$ cat src/rtl/load_store_unit.sv
// load_store_unit: bridges the execute stage to a word-only data memory.
// Byte/half/word loads and stores (RISC-V funct3 encoding) become aligned
// 32-bit accesses. Sub-word loads are lane-extracted and sign/zero-extended.
// Sub-word stores use a read-modify-write. Misaligned or illegal requests
// are answered with rsp_err and make no memory access.
// Optional feature macro: LSU_PERF_CNT_EN adds the perf_loads, perf_stores
// and perf_errs completion counters.
module load_store_unit #(
    parameter int ADDR_W = 32,
    parameter int DATA_W = 32
) (
    input  logic              clk,
    input  logic              reset,
    input  logic              req_valid,
    output logic              req_ready,
    input  logic              req_write,
    input  logic [2:0]        req_funct3,
    input  logic [ADDR_W-1:0] req_addr,
    input  logic [DATA_W-1:0] req_wdata,
    output logic              rsp_valid,
    output logic [DATA_W-1:0] rsp_rdata,
    output logic              rsp_err,
    output logic [ADDR_W-1:0] mem_addr,
    output logic [DATA_W-1:0] mem_din,
    output logic              mem_read,
    output logic              mem_write,
    input  logic [DATA_W-1:0] mem_dout
`ifdef LSU_PERF_CNT_EN
    ,
    output logic [31:0]       perf_loads,
    output logic [31:0]       perf_stores,
    output logic [31:0]       perf_errs
`endif
);

    typedef enum logic [2:0] {
        S_IDLE   = 3'd0,
        S_LOAD   = 3'd1,
        S_RMW_RD = 3'd2,
        S_WRITE  = 3'd3,
        S_RESP   = 3'd4
    } state_t;

    state_t            state_r;
    logic [2:0]        funct3_r;
    logic [1:0]        lane_r;
    logic [DATA_W-1:0] wdata_r;
    logic              rsp_valid_r;
    logic [DATA_W-1:0] rsp_rdata_r;
    logic              rsp_err_r;
    logic [ADDR_W-1:0] mem_addr_r;
    logic [DATA_W-1:0] mem_din_r;
    logic              mem_read_r;
    logic              mem_write_r;
`ifdef LSU_PERF_CNT_EN
    logic              write_r;
`endif

    logic              accept_s;
    logic              req_bad_s;

    // A request is bad when funct3 is not a legal encoding for its
    // direction or when the address is not aligned to the access size.
    function automatic logic req_is_bad(input logic wr, input logic [2:0] f3,
                                        input logic [1:0] a);
        logic bad;
        case (f3)
            3'b000:         bad = 1'b0;
            3'b001:         bad = a[0];
            3'b010:         bad = (a != 2'b00);
            3'b100, 3'b101: bad = wr | (f3[0] & a[0]);
            default:        bad = 1'b1;
        endcase
        return bad;
    endfunction

    // Select the addressed lane of a memory word and extend it to 32 bits.
    function automatic logic [31:0] load_extend(input logic [2:0] f3,
                                                input logic [1:0] lane,
                                                input logic [31:0] word);
        logic [31:0] sh;
        logic [31:0] res;
        sh = word >> {lane, 3'b000};
        case (f3)
            3'b000:  res = {{24{sh[7]}}, sh[7:0]};
            3'b100:  res = {24'h000000, sh[7:0]};
            3'b001:  res = {{16{sh[15]}}, sh[15:0]};
            3'b101:  res = {16'h0000, sh[15:0]};
            default: res = word;
        endcase
        return res;
    endfunction

    // Overlay the store data onto the old memory word at the addressed lane.
    function automatic logic [31:0] store_merge(input logic [1:0] size,
                                                input logic [1:0] lane,
                                                input logic [31:0] old_word,
                                                input logic [31:0] wd);
        logic [31:0] m;
        m = old_word;
        case (size)
            2'b00:   m[{lane, 3'b000} +: 8]     = wd[7:0];
            2'b01:   m[{lane[1], 4'b0000} +: 16] = wd[15:0];
            default: m = wd;
        endcase
        return m;
    endfunction

    // Acceptance and request legality, decoded straight from the inputs.
    always_comb begin
        accept_s  = req_valid & (state_r == S_IDLE);
        req_bad_s = req_is_bad(req_write, req_funct3, req_addr[1:0]);
    end

    assign req_ready = (state_r == S_IDLE);
    assign rsp_valid = rsp_valid_r;
    assign rsp_rdata = rsp_rdata_r;
    assign rsp_err   = rsp_err_r;
    assign mem_addr  = mem_addr_r;
    assign mem_din   = mem_din_r;
    assign mem_read  = mem_read_r;
    // The write strobe is cut by reset in the same cycle, so an in-flight
    // store can never be committed once reset is raised.
    assign mem_write = mem_write_r & ~reset;

    // Main sequencer: state, latched request fields and registered outputs.
    always_ff @(posedge clk) begin
        if (reset) begin
            state_r     <= S_IDLE;
            funct3_r    <= 3'b000;
            lane_r      <= 2'b00;
            wdata_r     <= '0;
            rsp_valid_r <= 1'b0;
            rsp_rdata_r <= '0;
            rsp_err_r   <= 1'b0;
            mem_addr_r  <= '0;
            mem_din_r   <= '0;
            mem_read_r  <= 1'b0;
            mem_write_r <= 1'b0;
`ifdef LSU_PERF_CNT_EN
            write_r     <= 1'b0;
`endif
        end else begin
            rsp_valid_r <= 1'b0;
            mem_read_r  <= 1'b0;
            mem_write_r <= 1'b0;
            case (state_r)
                S_IDLE: begin
                    if (accept_s) begin
                        funct3_r   <= req_funct3;
                        lane_r     <= req_addr[1:0];
                        wdata_r    <= req_wdata;
                        mem_addr_r <= {req_addr[ADDR_W-1:2], 2'b00};
`ifdef LSU_PERF_CNT_EN
                        write_r    <= req_write;
`endif
                        if (req_bad_s) begin
                            state_r     <= S_RESP;
                            rsp_valid_r <= 1'b1;
                            rsp_err_r   <= 1'b1;
                            rsp_rdata_r <= '0;
                        end else if (!req_write) begin
                            state_r    <= S_LOAD;
                            mem_read_r <= 1'b1;
                        end else if (req_funct3[1:0] == 2'b10) begin
                            state_r     <= S_WRITE;
                            mem_write_r <= 1'b1;
                            mem_din_r   <= req_wdata;
                        end else begin
                            state_r    <= S_RMW_RD;
                            mem_read_r <= 1'b1;
                        end
                    end
                end
                S_LOAD: begin
                    rsp_rdata_r <= load_extend(funct3_r, lane_r, mem_dout);
                    rsp_err_r   <= 1'b0;
                    rsp_valid_r <= 1'b1;
                    state_r     <= S_RESP;
                end
                S_RMW_RD: begin
                    mem_din_r   <= store_merge(funct3_r[1:0], lane_r, mem_dout, wdata_r);
                    mem_write_r <= 1'b1;
                    state_r     <= S_WRITE;
                end
                S_WRITE: begin
                    rsp_rdata_r <= '0;
                    rsp_err_r   <= 1'b0;
                    rsp_valid_r <= 1'b1;
                    state_r     <= S_RESP;
                end
                S_RESP: begin
                    rsp_rdata_r <= '0;
                    rsp_err_r   <= 1'b0;
                    state_r     <= S_IDLE;
                end
                default: begin
                    state_r <= S_IDLE;
                end
            endcase
        end
    end

`ifdef LSU_PERF_CNT_EN
    // Completion counters, bumped once per request in its response cycle;
    // an error is counted as an error regardless of direction.
    always_ff @(posedge clk) begin
        if (reset) begin
            perf_loads  <= 32'd0;
            perf_stores <= 32'd0;
            perf_errs   <= 32'd0;
        end else if (state_r == S_RESP) begin
            if (rsp_err_r) begin
                perf_errs <= perf_errs + 32'd1;
            end else if (write_r) begin
                perf_stores <= perf_stores + 32'd1;
            end else begin
                perf_loads <= perf_loads + 32'd1;
            end
        end
    end
`endif

endmodule

$ cat config.mk
export PLATFORM = asap7
export DESIGN_NAME = load_store_unit
export DESIGN_NICKNAME = d
export VERILOG_FILES = /design/src/rtl/load_store_unit.sv
export SDC_FILE = /design/constraint.sdc
export NUM_CORES = 1
export LEC_CHECK = 0
export BUFFER_PORTS_ARGS = -buffer_cell BUFx2_ASAP7_75t_R
export CORE_AREA = 1 1 17.7 17.9
export CORNER = BC
export CTS_CLUSTER_SIZE = 28
export DETAILED_ROUTE_END_ITERATION = 10
export DIE_AREA = 0 0 18.7 18.9
export GPL_TIMING_DRIVEN = 0
export HOLD_SLACK_MARGIN = 15.0
export PLACE_DENSITY = 0.68
export SKIP_CTS_REPAIR_TIMING = 1
export SYNTH_ARGS = -nofsm -noshare
export SYNTH_HDL_FRONTEND = slang
export SYNTH_SLANG_ARGS = --single-unit
$ cat constraint.sdc
# times in ps, capacitances in fF
create_clock -name clk -period 285 [get_ports clk]
set_clock_uncertainty 5 [all_clocks]
set_input_delay 14.25 -clock clk [delete_from_list [all_inputs] [get_ports clk]]
set_output_delay 14.25 -clock clk [all_outputs]
set_load 10 [all_outputs]
$ cat asap7_excerpts/config.mk
# Excerpt of asap7/config.mk
# A value set with ?= is a default, which the design's own settings replace.
export DONT_USE_CELLS          = *x1p*_ASAP7* *xp*_ASAP7*
export DONT_USE_CELLS          += SDF* ICG*
export MIN_ROUTING_LAYER       ?= M2
export MIN_CLK_ROUTING_LAYER   ?= M4
export MAX_ROUTING_LAYER       ?= M7
$ cat asap7_excerpts/tech.lef
# Excerpt of asap7/lef/asap7_tech_1x_201209.lef
LAYER M1
  TYPE ROUTING ;
  DIRECTION VERTICAL ;
  PITCH 0.036 ;
  WIDTH 0.018 ;
END M1
LAYER M2
  TYPE ROUTING ;
  DIRECTION HORIZONTAL ;
  WIDTH 0.018 ;
  PITCH 0.045 0.036 ;
END M2
LAYER M3
  TYPE ROUTING ;
  DIRECTION VERTICAL ;
  PITCH 0.036 ;
  WIDTH 0.018 ;
END M3
LAYER M4
  TYPE ROUTING ;
  DIRECTION HORIZONTAL ;
  PITCH 0.048 ;
  WIDTH 0.024 ;
END M4
LAYER M5
  TYPE ROUTING ;
  DIRECTION VERTICAL ;
  PITCH 0.048 ;
  WIDTH 0.024 ;
END M5
LAYER M6
  TYPE ROUTING ;
  DIRECTION HORIZONTAL ;
  PITCH 0.064 ;
  WIDTH 0.032 ;
END M6
LAYER M7
  TYPE ROUTING ;
  DIRECTION VERTICAL ;
  PITCH 0.064 ;
  WIDTH 0.032 ;
  TYPE ROUTING ;
  DIRECTION VERTICAL ;
END M7
# Excerpt of asap7/lef/asap7sc7p5t_28_R_1x_220121a.lef
SITE asap7sc7p5t
  CLASS CORE ;
  SIZE 0.054 BY 0.270 ;
END asap7sc7p5t
$ cat asap7_excerpts/setRC.tcl
# Excerpt of asap7/setRC.tcl
# Resistance in kohm and capacitance in fF, per um of wire. Final timing uses extracted values instead.
set_layer_rc -layer M2 -resistance 4.62311E-02 -capacitance 1.84542E-01
set_layer_rc -layer M3 -resistance 3.63251E-02 -capacitance 1.53955E-01
set_layer_rc -layer M4 -resistance 2.03083E-02 -capacitance 1.89434E-01
set_layer_rc -layer M5 -resistance 1.93005E-02 -capacitance 1.71593E-01
set_layer_rc -layer M6 -resistance 1.18619E-02 -capacitance 1.76146E-01
set_layer_rc -layer M7 -resistance 1.25311E-02 -capacitance 1.47030E-01
set_wire_rc -signal -resistance 3.23151E-02 -capacitance 1.73323E-01
set_wire_rc -clock -resistance 5.13971E-02 -capacitance 1.44549E-01
$ cat asap7_excerpts/cells.lib
/* Parts of the Liberty data used for synthesis and timing (excerpt, values as in the source).
   Cells: for some kinds of gate, the type with the most instances after synthesis of run 1. It also
   covers part of the worst setup path after synthesis of run 1. Delay tables are given for some
   arcs of that path, cut to the rows and columns near its slews and loads. Of an arc's conditions,
   only those that set its delay on the path are kept. Further tables are examples, with their first
   few index points only. Units and nominal conditions, the same in each file, are given once. Other
   cells, attributes and tables are omitted. */
/* asap7/lib/NLDM/asap7sc7p5t_INVBUF_RVT_FF_nldm_220122.lib.gz */
library (asap7sc7p5t_INVBUF_RVT_FF_nldm_211120) {
  delay_model : table_lookup;
  capacitive_load_unit (1,ff);
  leakage_power_unit : "1pW";
  time_unit : "1ps";
  voltage_unit : "1V";
  nom_temperature : 0;
  nom_voltage : 0.77;
  operating_conditions (PVT_0P77V_0C) {
    process : 1;
    temperature : 0;
    voltage : 0.77;
  }
  lu_table_template (delay_template_7x7_x1) {
    variable_1 : input_net_transition;
    variable_2 : total_output_net_capacitance;
  }
  cell (BUFx2_ASAP7_75t_R) {
    area : 0.0729;
    pin (Y) {
      direction : output;
      function : "A";
      max_capacitance : 92.16;
      timing () {
        related_pin : "A";
        timing_sense : positive_unate;
        timing_type : combinational;
        cell_rise (delay_template_7x7_x1) {
          index_1 ("10, 20, 40, 80");
          index_2 ("5.76, 11.52");
          values ( \
            "20.7855, 28.5441", \
            "23.4934, 31.2509", \
            "27.2907, 35.1222", \
            "32.3042, 40.0777" \
          );
        }
      }
    }
    pin (A) {
      direction : input;
      capacitance : 0.577042;
    }
  }
  cell (INVx1_ASAP7_75t_R) {
    area : 0.04374;
    leakage_power () {
      value : 32.6162;
    }
    pin (Y) {
      direction : output;
      function : "!A";
      max_capacitance : 46.08;
      timing () {
        related_pin : "A";
        timing_sense : negative_unate;
        timing_type : combinational;
        cell_fall (delay_template_7x7_x1) {
          index_1 ("20, 40, 80");
          index_2 ("11.52, 23.04");
          values ( \
            "34.4354, 61.0358", \
            "40.9069, 67.4718", \
            "53.035, 80.1167" \
          );
        }
      }
    }
    pin (A) {
      direction : input;
      capacitance : 0.683716;
    }
  }
}
/* asap7/lib/NLDM/asap7sc7p5t_OA_RVT_FF_nldm_211120.lib.gz */
library (asap7sc7p5t_OA_RVT_FF_nldm_211120) {
  lu_table_template (delay_template_7x7_x1) {
    variable_1 : input_net_transition;
    variable_2 : total_output_net_capacitance;
  }
  cell (OA211x2_ASAP7_75t_R) {
    area : 0.11664;
    leakage_power () {
      value : 109.87;
    }
    pin (Y) {
      direction : output;
      function : "(A1 * B * C) + (A2 * B * C)";
      max_capacitance : 92.16;
      timing () {
        related_pin : "B";
        timing_sense : positive_unate;
        timing_type : combinational;
        when : "(A1 * A2 * C)";
        cell_fall (delay_template_7x7_x1) {
          index_1 ("5, 10, 20, 40");
          index_2 ("1.44, 2.88");
          values ( \
            "25.5709, 28.4498", \
            "27.1545, 30.0301", \
            "30.2822, 33.1619", \
            "37.2423, 40.0897" \
          );
        }
      }
    }
    pin (A1) {
      direction : input;
      capacitance : 0.541166;
    }
    pin (A2) {
      direction : input;
      capacitance : 0.570419;
    }
    pin (B) {
      direction : input;
      capacitance : 0.437017;
    }
    pin (C) {
      direction : input;
      capacitance : 0.447261;
    }
  }
}
/* asap7/lib/NLDM/asap7sc7p5t_SIMPLE_RVT_FF_nldm_211120.lib.gz */
library (asap7sc7p5t_SIMPLE_RVT_FF_nldm_250407) {
  lu_table_template (delay_template_7x7) {
    variable_1 : input_net_transition;
    variable_2 : total_output_net_capacitance;
  }
  cell (NAND2x1_ASAP7_75t_R) {
    area : 0.08748;
    pin (Y) {
      direction : output;
      function : "(!A) + (!B)";
      max_capacitance : 46.08;
      timing () {
        related_pin : "B";
        timing_sense : negative_unate;
        timing_type : combinational;
        cell_rise (delay_template_7x7) {
          index_1 ("40, 80");
          index_2 ("2.88, 5.76, 11.52");
          values ( \
            "22.7989, 31.8865, 47.2529", \
            "30.6842, 42.7136, 61.0688" \
          );
        }
      }
    }
    pin (A) {
      direction : input;
      capacitance : 1.07898;
    }
    pin (B) {
      direction : input;
      capacitance : 1.08055;
    }
  }
  cell (NAND3x2_ASAP7_75t_R) {
    area : 0.2916;
    pin (Y) {
      direction : output;
      function : "(!A) + (!B) + (!C)";
      max_capacitance : 92.16;
      timing () {
        related_pin : "C";
        timing_sense : negative_unate;
        timing_type : combinational;
        cell_rise (delay_template_7x7) {
          index_1 ("10, 20");
          index_2 ("2.88, 5.76, 11.52");
          values ( \
            "14.7646, 18.8369, 26.7509", \
            "18.1761, 22.2731, 30.2018" \
          );
        }
      }
    }
    pin (A) {
      direction : input;
      capacitance : 2.8911;
    }
    pin (B) {
      direction : input;
      capacitance : 2.82094;
    }
    pin (C) {
      direction : input;
      capacitance : 2.6173;
    }
  }
  cell (OR3x1_ASAP7_75t_R) {
    area : 0.08748;
    cell_leakage_power : 72.8067;
    leakage_power () {
      value : 72.8067;
    }
    pin (Y) {
      direction : output;
      function : "(A) + (B) + (C)";
      max_capacitance : 46.08;
    }
    pin (A) {
      direction : input;
      capacitance : 0.653695;
    }
    pin (B) {
      direction : input;
      capacitance : 0.613187;
    }
    pin (C) {
      direction : input;
      capacitance : 0.646268;
    }
  }
}
/* asap7/lib/NLDM/asap7sc7p5t_SEQ_RVT_FF_nldm_220123.lib */
library (asap7sc7p5t_SEQ_RVT_FF_nldm_220123) {
  lu_table_template (delay_template_7x7) {
    variable_1 : input_net_transition;
    variable_2 : total_output_net_capacitance;
  }
  power_lut_template (passive_power_template_7x1) {
    variable_1 : input_transition_time;
  }
  cell (DFFHQNx1_ASAP7_75t_R) {
    area : 0.2916;
    leakage_power () {
      value : 150.698;
    }
    pin (QN) {
      direction : output;
      function : "IQN";
      max_capacitance : 46.08;
      timing () {
        related_pin : "CLK";
        timing_sense : non_unate;
        timing_type : rising_edge;
        cell_fall (delay_template_7x7) {
          index_1 ("5, 10");
          index_2 ("0.72, 1.44, 2.88");
          values ( \
            "32.221, 35.789, 41.5655", \
            "33.746, 37.3171, 43.095" \
          );
        }
      }
    }
    pin (CLK) {
      direction : input;
      capacitance : 0.52201;
      internal_power () {
        when : "(!D * !QN)";
        fall_power (passive_power_template_7x1) {
          index_1 ("5, 10");
          values ( \
            "0.729938, 0.724046" \
          );
        }
      }
    }
    pin (D) {
      direction : input;
      capacitance : 0.62135;
    }
    ff (IQN,IQNN) {
      clocked_on : "CLK";
      next_state : "!D";
    }
  }
}
=== Cells and area after synthesis of run 1, for the excerpt's cell types ===
{| class="wikitable"
|+ Cells by type
! library cell !! count !! area (µm²)
|-
| INVx1 || 142 || 6.211
|-
| DFFHQNx1 || 138 || 40.241
|-
| OA211x2 || 111 || 12.947
|-
| OR3x1 || 95 || 8.311
|-
| NAND2x1 || 77 || 6.736
|-
| BUFx2 || 76 || 5.540
|-
| NAND3x2 || 1 || 0.292
|-
| other types (23) || 287 || 32.120
|-
| total || 927 || 112.397
|}

=== Cell delays on the worst setup path before layout of run 1 ===
Ideal clock, no wire load.

* Kind: register -> register
* Clock arrival at the launching flip-flop: 0.0 ps

{| class="wikitable"
|+ Arc by arc
! library cell !! pins !! edges !! input transition (ps) !! fanout !! load (fF) !! arc delay (ps) !! arrival at the output (ps)
|-
| DFFHQNx1 || CLK to QN || rise to fall || 0.0 || 1 || 1.09 || 32.5 || 32.5
|-
| BUFx4f || A to Y || fall to fall || 15.2 || 8 || 7.37 || 19.3 || 51.8
|-
| NAND3x2 || C to Y || fall to rise || 12.6 || 7 || 4.14 || 17.4 || 69.3
|-
| INVx1 || A to Y || rise to fall || 23.3 || 4 || 12.34 || 37.4 || 106.7
|-
| NAND2x1 || B to Y || fall to rise || 62.3 || 5 || 2.89 || 27.2 || 133.9
|-
| BUFx2 || A to Y || rise to rise || 32.1 || 10 || 10.79 || 32.6 || 166.5
|-
| NAND2x1 || B to Y || rise to fall || 35.0 || 1 || 0.43 || 7.4 || 173.9
|-
| OA211x2 || B to Y || fall to fall || 10.1 || 1 || 0.62 || 25.6 || 199.5
|}

* Data arrival time: 199.5 ps
* Data required time: 269.9 ps
* Path slack: 70.4 ps

==> results of run 1 <==
==> final cells by class <==
type	count	area (um2)	area share (%)
multi-input cells	557	58.90	37.87
repair buffers	458	33.39	21.47
flip-flops and latches	138	40.24	25.87
clock buffers	23	5.059	3.253
plain buffers	89	6.998	4.499
tie cells	2	0.08748	0.05624
inverters	142	6.211	3.993
clock inverters	8	1.035	0.6655
well taps	124	3.616	2.325
==> tightest hold or removal path, delay by kind of cell <==
family | cells | cell delay (ps)
AOI/OAI and AO/OA | 2 | 25
buffers and inverters | 2 | 20
==> cells by family after synthesis <==
logic type             count (synthesis)  synth area share (%)
AOI/OAI and AO/OA                    294                 31.21
and+or+nand+nor                      263                 21.20
buffers and inverters                231                 11.75
DFF                                  138                 35.80
other                                  1               0.03892
==> stage by stage <==
stage          utilization, %  cells  hold slack [ps]
2_1_floorplan               -    928            11.82
6_report                55.87   1541           -21.83
3_5_place_dp            46.92   1252            27.85
5_1_grt                 55.87   1541           -23.15
3_3_place_gp            46.92   1252            27.94
4_1_cts                 49.11   1283           -39.41
==> registers in the layout, summed over array words and instances (netlist names) <==
register / flops
rsp_rdata: 32
wdata_r: 32
rsp_err: 1
rsp_valid: 1
mem_din: 32
mem_read: 1
mem_addr: 30
mem_write_r: 1
lane_r: 2
funct3_r: 3
state_r: 3
==> power groups by stage <==
stage	clock [mW]	combinational, mW	sequential [mW]
6_report	0.864	0.868	0.860
5_1_grt	0.889	0.895	0.862
4_1_cts	0.865	0.765	0.860
3_5_place_dp	0	0.763	0.882
3_3_place_gp	0	0.761	0.882
2_1_floorplan	0	0.614	0.876
==> layer usage <==
| layer | routed length (um) | vias up |
|---|---|---|
| M2 | 1196 | 5824 |
| M7 | 0 | - |
| M5 | 95 | 0 |
| M6 | 0 | 0 |
| M4 | 482 | 124 |
| M1 | - | 4192 |
| M3 | 1720 | 854 |
==> worst min path at each step <==
stage | startpoint | end | cells past startpoint
after CTS | mem_dout[0] | rsp_rdata[0] | 3
after global placement | mem_dout[1] | rsp_rdata[1] | 3
final | mem_dout[16] | rsp_rdata[16] | 4
after detailed placement | mem_dout[0] | rsp_rdata[0] | 3
after floorplan | mem_dout[0] | rsp_rdata[0] | 2
after global routing | req_addr[28] | mem_addr[28] | 3
==> cell usage in the layout, fill, tap and decap left out <==
cell / netlist / final
OAI22x1: 33 / 33
BUFx3: 6 / 6
AND2x4: 1 / 1
CKINVDCx6p67: 0 / 1
INVx1: 142 / 142
BUFx10: 0 / 16
OA22x2: 1 / 1
OA211x2: 111 / 111
BUFx4f: 3 / 4
BUFx4: 0 / 1
BUFx2: 76 / 534
AO31x2: 4 / 4
OR2x2: 14 / 14
NAND2x1: 77 / 77
AND2x2: 14 / 14
OR4x1: 8 / 8
AO22x1: 8 / 8
NOR2x1: 6 / 6
BUFx6f: 4 / 4
INVx5: 0 / 3
INVx3: 0 / 2
OA21x2: 30 / 30
OAI21x1: 28 / 28
NAND3x2: 1 / 1
AO21x1: 47 / 47
AOI21x1: 2 / 2
BUFx24: 0 / 2
AND4x1: 28 / 28
AND3x1: 18 / 18
TIELOx1: 1 / 2
AOI22x1: 15 / 15
OR3x1: 95 / 95
OR5x1: 1 / 1
AOI211x1: 5 / 5
BUFx12: 0 / 3
INVx6: 0 / 2
AO221x1: 10 / 10
DFFHQNx1: 138 / 138
==> results_dict.tcl, run 1 <==
set metrics [dict create \
    cp-end-kind "register" \
    num_antenna_cells 0 \
    grt.total_usage_pct 10.97 \
    critical_path_buf_inv_count 4 \
    p_int_mw 1.726 \
    synthTopCellsByArea "DFFHQNx1 36%, OA211x2 12%, OR3x1 7.4%, NAND2x1 6.0%, INVx1 5.5%" \
    worst-setup-path-type "register to register" \
    synthTopCellsByCount "142 x INVx1, 138 x DFFHQNx1, 111 x OA211x2" \
    clk_transition_reported_paths_ps 13 \
    via_per_inst 7.134 \
    yosysMostFrequentCell "INVx1" \
    period_needed_ps 249.7 \
    vdd_drop_max_uv 6333 \
    p_total_mw 2.592 \
    status "complete, but fails checks" \
    reg2reg_from "lane_r[0]" \
    dieArea_um2 353.4 \
    cts_tree "built" \
    m3_usage_pct 21.41 \
    async_flop_share_pct 0 \
    clock_sinks 138 \
    routedWlPerCell_um 2.269 \
    power.leakage_nw 100.2 \
    crit_path_frequent_cell "BUFx2" \
    cts_root_buf "BUFx4" \
    grt_pass1_vias 8709 \
    area_growth_pct 38.38 \
    finalWeightedCongestion 0.6202 \
    comb_power_share_pct 33.5 \
    clk_path_buf_depth 2 \
    rows 62 \
    p_sw_uw 865.7 \
    dieWidth_um 18.70 \
    ys.flop_type "DFFHQNx1" \
    ios 204 \
    wirelength_mm 3.496 \
    cts_made_buffers 17 \
    rr_endpoint "rsp_rdata[13]" \
    clkLatencyLatePin_ps 64 \
    yosysUniqueCellTypes 30 \
    crit_cells 8 \
    crit_path_start_kind "register" \
    busiest_layer "M2" \
    drv_slew 0 \
    design_area_um2 155.5 \
    syn-mean-instance-area_um2 0.1212 \
    nNetsFinal 1508 \
    finalHoldViolCount 46 \
    synth.top_cell.area_share_pct 35.80 \
    violations "negative hold slack" \
    grt-ovfl-total 0 \
    p_clk_share_pct 33.3 \
    fmax_mhz 4006 \
    cp-startpoint "lane_r[0]" \
    fin_ws_ps 35.34 \
    max_stage_delay_ps 51 \
    h-tree-depth 4 \
    powerDensity_nw_per_um2 16660 \
    worst_slew_pin_slew_ps 70.79 \
    endpoint "rsp_rdata[13]" \
    grtUsagem4_pct 5.341 \
    antenna_left 0 \
    drt_iter0_drc 265 \
    vias 10990 \
    seq_area_frac_synth_pct 35.80 \
    critPathRequiredTime_ps 337 \
    synth_top_area_cell "DFFHQNx1" \
    critical_path.top_delay_family "buffers and inverters" \
    yosysWarningCount 1 \
    power_frac_seq_pct 33.2 \
    slowest_stage "DFFHQNx1" \
    cap_violations 0 \
    dp_slack_ps 59.98 \
    holdCritPathClass "primary input to register" \
    grt_max_degree 17 \
    netlist_instances 927 \
    reg2reg_depth 8 \
    start_util_pct 40.37 \
    critPathMaxFanout 10 \
    path_cells "INVx1, OA211x2, OR4x1, BUFx2, OA211x2, BUFx2, OAI22x1, BUFx2" \
    fillers 1532 \
    post_dp_cell_area_um2 130.6 \
    setup_violations 0 \
    first_pass_iters 4 \
    swShare_pct 33.40 \
    relSlewSlack_pct 77.88 \
    route.detailed.drc 0 \
    die_h_um 18.90 \
    grt_pass1_wl_mm 4.810 \
    syn_area_um2 112.4 \
    yosys_register_bits 138 \
    portBuffers 200 \
    m2_usage_pct 24.26 \
    hold_slack_ps -21.83 \
    fp.coreArea_um2 278.4 \
    drive_above_1_share_pct 53.21 \
    finalSetupTns_ps 0 \
    reg2reg_slack_ps 35 \
    worst_ep_arrival_time_ps 302 \
    rsz0062_at_grt "no" \
    dp.final_hpwl_mm 2.568 \
    fin_crit_sh_pct 87.60 \
]
Power figures use the tool's default switching activity.
==> run 2: changes to the inputs <==
CORE_AREA = 1 1 15.4 15.6   (was 1 1 17.7 17.9)
DIE_AREA = 0 0 16.4 16.6   (was 0 0 18.7 18.9)
PLACE_DENSITY = 0.85   (was 0.68)
==> results_dict.tcl, run 2 (synthesis results as in run 1) <==
set metrics [dict create \
    relSlewSlack_pct 77.74 \
    wl_m3_mm 1.704 \
    grt.total_usage_pct 13.51 \
    violations "negative hold slack" \
    routedWlPerCell_um 2.290 \
    hold_slack_ps -20.73 \
    fin_cells 1522 \
    dieArea_um2 272.2 \
    dp.final_hpwl_mm 2.428 \
    critPathRequiredTime_ps 335 \
    cts_made_buffers 17 \
    grt-ovfl-total 0 \
    num_antenna_cells 0 \
    fmax_mhz 3946 \
    portBuffers 200 \
    drive_above_1_share_pct 53.18 \
    area_growth_pct 38.55 \
    h-tree-depth 4 \
    fp.coreArea_um2 205.5 \
    p_sw_uw 883.0 \
    grt_pass1_wl_mm 4.630 \
    worst_ep_arrival_time_ps 303 \
    clkLatencyLatePin_ps 63 \
    route.detailed.drc 0 \
    critPathMaxFanout 10 \
    worst_slew_pin_slew_ps 71.23 \
    holdCritPathClass "primary input to register" \
    status "complete, but fails checks" \
    nNetsFinal 1506 \
    dp_cells 1234 \
    start_util_pct 54.68 \
    via_per_inst 7.340 \
    final_util_pct 75.76 \
    clock_sinks 138 \
    finalHoldViolCount 38 \
    p_clk_share_pct 35.7 \
    powerDensity_nw_per_um2 17320 \
    fin_crit_sh_pct 88.91 \
    cts_root_buf "BUFx4" \
    dp_slack_ps 63.01 \
    dieWidth_um 16.40 \
    first_pass_iters 6 \
    drv_slew 0 \
    cp-end-kind "register" \
    wirelength_mm 3.485 \
    swShare_pct 32.73 \
    worst-setup-path-type "register to register" \
    p_int_mw 1.815 \
    period_needed_ps 253.4 \
    final_common_cell "BUFx2" \
    cap_violations 0 \
    die_h_um 16.60 \
    grt_max_degree 17 \
    cts_tree "built" \
    finalWeightedCongestion 0.6272 \
    rows 53 \
    grt_pass1_vias 8928 \
    ios 204 \
    dr_wl_m4_um 569 \
    drt_iter0_drc 385 \
    vdd_drop_max_uv 6436 \
    power.leakage_nw 100.7 \
    crit_path_start_kind "register" \
    finalSetupTns_ps 0 \
    comb_power_share_pct 32.4 \
    setup_violations 0 \
    antenna_left 0 \
    power_frac_seq_pct 31.9 \
    m2_length_mm 1.029 \
    fin_ws_ps 31.61 \
    clk_transition_reported_paths_ps 16 \
    vias 11170 \
    final_cell_mix "532 x BUFx2, 142 x INVx1, 138 x DFFHQNx1" \
    fillers 914 \
    clk_path_buf_depth 2 \
    rsz0062_at_grt "no" \
]
==> run 2: worst max-delay path, stage by stage, from the launching register on <==
cell,delay (ps)
DFFHQNx1,37
BUFx3,21
BUFx2,27
BUFx2,28
AND2x2,33
AOI22x1,13
BUFx2,17
OA211x2,21
BUFx2,15
OAI22x1,10
BUFx2,16
==> run 2: layout make-up <==
type / instances / area [um2] / share of cell area, %
clock inverter: 9 / 1.166 / 0.7490
clock buffer: 23 / 5.788 / 3.717
tie: 2 / 0.08748 / 0.05617
tap: 106 / 3.091 / 1.985
buffer: 89 / 6.998 / 4.494
sequential: 138 / 40.24 / 25.84
timing repair buffer: 456 / 33.24 / 21.35
multi-input combinational: 557 / 58.90 / 37.82
inverter: 142 / 6.211 / 3.988
==> run 2: metal layers <==
layer  GRT usage (%)  part of all wire (%)  vias to the layer above
M7                 0                     0                        -
M6                 0                 0.029                        0
M5             4.630                   5.2                        2
M4             6.307                    16                      195
M3             26.49                    49                     1120
M2             28.74                    30                     5665
M1                 -                     -                     4189
==> run 2: final timing paths <==
| check | cells past startpoint | endpoint | slack (ps) | startpoint |
|---|---|---|---|---|
| max reg2reg | 10 | rsp_rdata[10] | 32 | lane_r[1] |
| min reg2reg | 1 | rsp_rdata[30] | 31 | rsp_rdata[30] |
| min | 3 | mem_addr[25] | -21 | req_addr[25] |
| max | 10 | rsp_rdata[10] | 32 | lane_r[1] |
==> run 2: per-stage QoR <==
stage / area [um2] / total power, mW
after floorplan: 112.4 / 1.490
after global placement: 130.1 / 1.635
after detailed placement: 130.1 / 1.639
after CTS: 137.1 / 2.581
after global routing: 155.7 / 2.746
final: 155.7 / 2.698
==> run 2: power by group through the flow <==
stage	combinational [mW]	sequential [mW]	clock [mW]
finish	0.874	0.861	0.963
global route	0.898	0.863	0.986
CTS	0.761	0.860	0.961
detailed placement	0.757	0.881	0
global placement	0.754	0.881	0
floorplan	0.614	0.876	0
==> run 3: changes to the inputs <==
CORE_AREA = 1 1 22.4 22.6   (was 1 1 15.4 15.6)
DIE_AREA = 0 0 23.4 23.6   (was 0 0 16.4 16.6)
PLACE_DENSITY = 0.48   (was 0.85)
==> results_dict.tcl, run 3 (synthesis results as in run 1) <==
set metrics [dict create \
    period_needed_ps 241.9 \
    cp-end-kind "register" \
    grt_pass1_vias 8913 \
    drv_slew 0 \
    h-tree-depth 4 \
    final_common_cell "BUFx2" \
    portBuffers 200 \
    vias 10890 \
    drive_above_1_share_pct 53.47 \
    status "complete, but fails checks" \
    setup_violations 0 \
    drt_iter0_drc 198 \
    swShare_pct 32.09 \
    finalHoldViolCount 38 \
    m2_length_mm 1.625 \
    p_int_mw 1.907 \
    route.detailed.drc 0 \
    grt_max_degree 17 \
    fp.coreArea_um2 455.0 \
    rows 79 \
    clk_path_buf_depth 2 \
    ios 204 \
    power_frac_seq_pct 30.7 \
    p_clk_share_pct 38.0 \
    worst_ep_arrival_time_ps 284 \
    first_pass_iters 4 \
    wirelength_mm 4.125 \
    dieArea_um2 552.2 \
    clk_transition_reported_paths_ps 11 \
    cts_tree "built" \
    rsz0062_at_grt "no" \
    max_stage_delay_ps 36 \
    powerDensity_nw_per_um2 17730 \
    antenna_left 0 \
    worst-setup-path-type "register to register" \
    p_sw_uw 901.4 \
    post_dp_cell_area_um2 131.6 \
    clkLatencyLatePin_ps 62 \
    routedWlPerCell_um 2.606 \
    clock_sinks 138 \
    critPathRequiredTime_ps 327 \
    grt_pass1_wl_mm 5.503 \
    design_area_um2 158.4 \
    reg2reg_depth 9 \
    cts_made_buffers 17 \
    path_cells "BUFx3, BUFx2, BUFx2, AND2x2, AOI22x1, BUFx2, OA211x2, BUFx2, OAI22x1" \
    finalWeightedCongestion 0.5901 \
    via_per_inst 6.878 \
    critical_path.top_delay_family "buffers and inverters" \
    crit_path_frequent_cell "BUFx2" \
    holdPathStages 3 \
    grt-ovfl-total 0 \
    grt.total_usage_pct 8.298 \
    violations "negative hold slack" \
    wl_m3_mm 1.972 \
    crit_path_start_kind "register" \
    cap_violations 0 \
    cts_root_buf "BUFx8" \
    die_h_um 23.60 \
    vdd_drop_max_uv 6542 \
    power.leakage_nw 102.0 \
    dp.final_hpwl_mm 3.095 \
    holdCritPathClass "primary input to register" \
    nNetsFinal 1515 \
    num_antenna_cells 0 \
    finalSetupTns_ps 0 \
    dieWidth_um 23.40 \
    critPathMaxFanout 10 \
    dr_wl_m4_um 386 \
    hold_slack_ps -18.00 \
    relSlewSlack_pct 78.64 \
    crit_cells 9 \
    worst_slew_pin_slew_ps 68.34 \
    start_util_pct 24.70 \
    fmax_mhz 4134 \
    critical_path_buf_inv_count 5 \
    fin_crit_sh_pct 84.89 \
    slowest_stage "DFFHQNx1" \
    area_growth_pct 40.95 \
    final_cell_mix "541 x BUFx2, 142 x INVx1, 138 x DFFHQNx1" \
    comb_power_share_pct 31.3 \
]
## run 3: power groups by stage
| stage | clock network (mW) | registers [mW] | logic, mW |
|---|---|---|---|
| global placement | 0 | 0.882 | 0.776 |
| floorplan | 0 | 0.876 | 0.614 |
| CTS | 1.08 | 0.862 | 0.778 |
| detailed placement | 0 | 0.882 | 0.775 |
| finish | 1.07 | 0.862 | 0.879 |
| global route | 1.11 | 0.865 | 0.912 |
## run 3: final cells by class
type | count | area (um2)
Fill cell | 2396 | 296.5
Multi-Input combinational cell | 557 | 58.90
Sequential cell | 138 | 40.24
Timing Repair Buffer | 465 | 33.90
Buffer | 89 | 6.998
Clock buffer | 25 | 6.911
Inverter | 142 | 6.211
Tap cell | 158 | 4.607
Clock inverter | 7 | 0.5686
Tie cell | 2 | 0.08748
## run 3: path summary, 6_finish.rpt
| path | from | endpoint | slack (ps) |
|---|---|---|---|
| min | req_addr[7] | mem_addr[7] | -18 |
| min reg2reg | rsp_rdata[26] | rsp_rdata[26] | 30 |
| max reg2reg | lane_r[1] | rsp_rdata[10] | 43 |
| max | lane_r[1] | rsp_rdata[10] | 43 |
## run 3: per-stage QoR
stage               cells  hold slack [ps]  power [mW]  setup WS, ps  util (%)
floorplan             928            11.82       1.490         70.43         -
global placement     1286            30.22       1.658         57.70     28.93
detailed placement   1286            29.46       1.657         58.34     28.93
CTS                  1318           -37.15       2.721         53.71     30.58
global route         1583           -19.82       2.882         37.51     34.82
finish               1583           -18.00       2.809         43.08     34.82
## run 3: layer usage
layer / GRT usage, % / vias to the layer above
M2: 18.72 / 5884
M3: 15.73 / 667
M5: 2.725 / 2
M4: 3.522 / 128
M6: 0 / 0
M7: 0 / -
M1: - / 4207
## run 3: worst min-delay path, cell delays in order
cell and delay, ps:
BUFx2 10, OR3x1 9, OA211x2 16
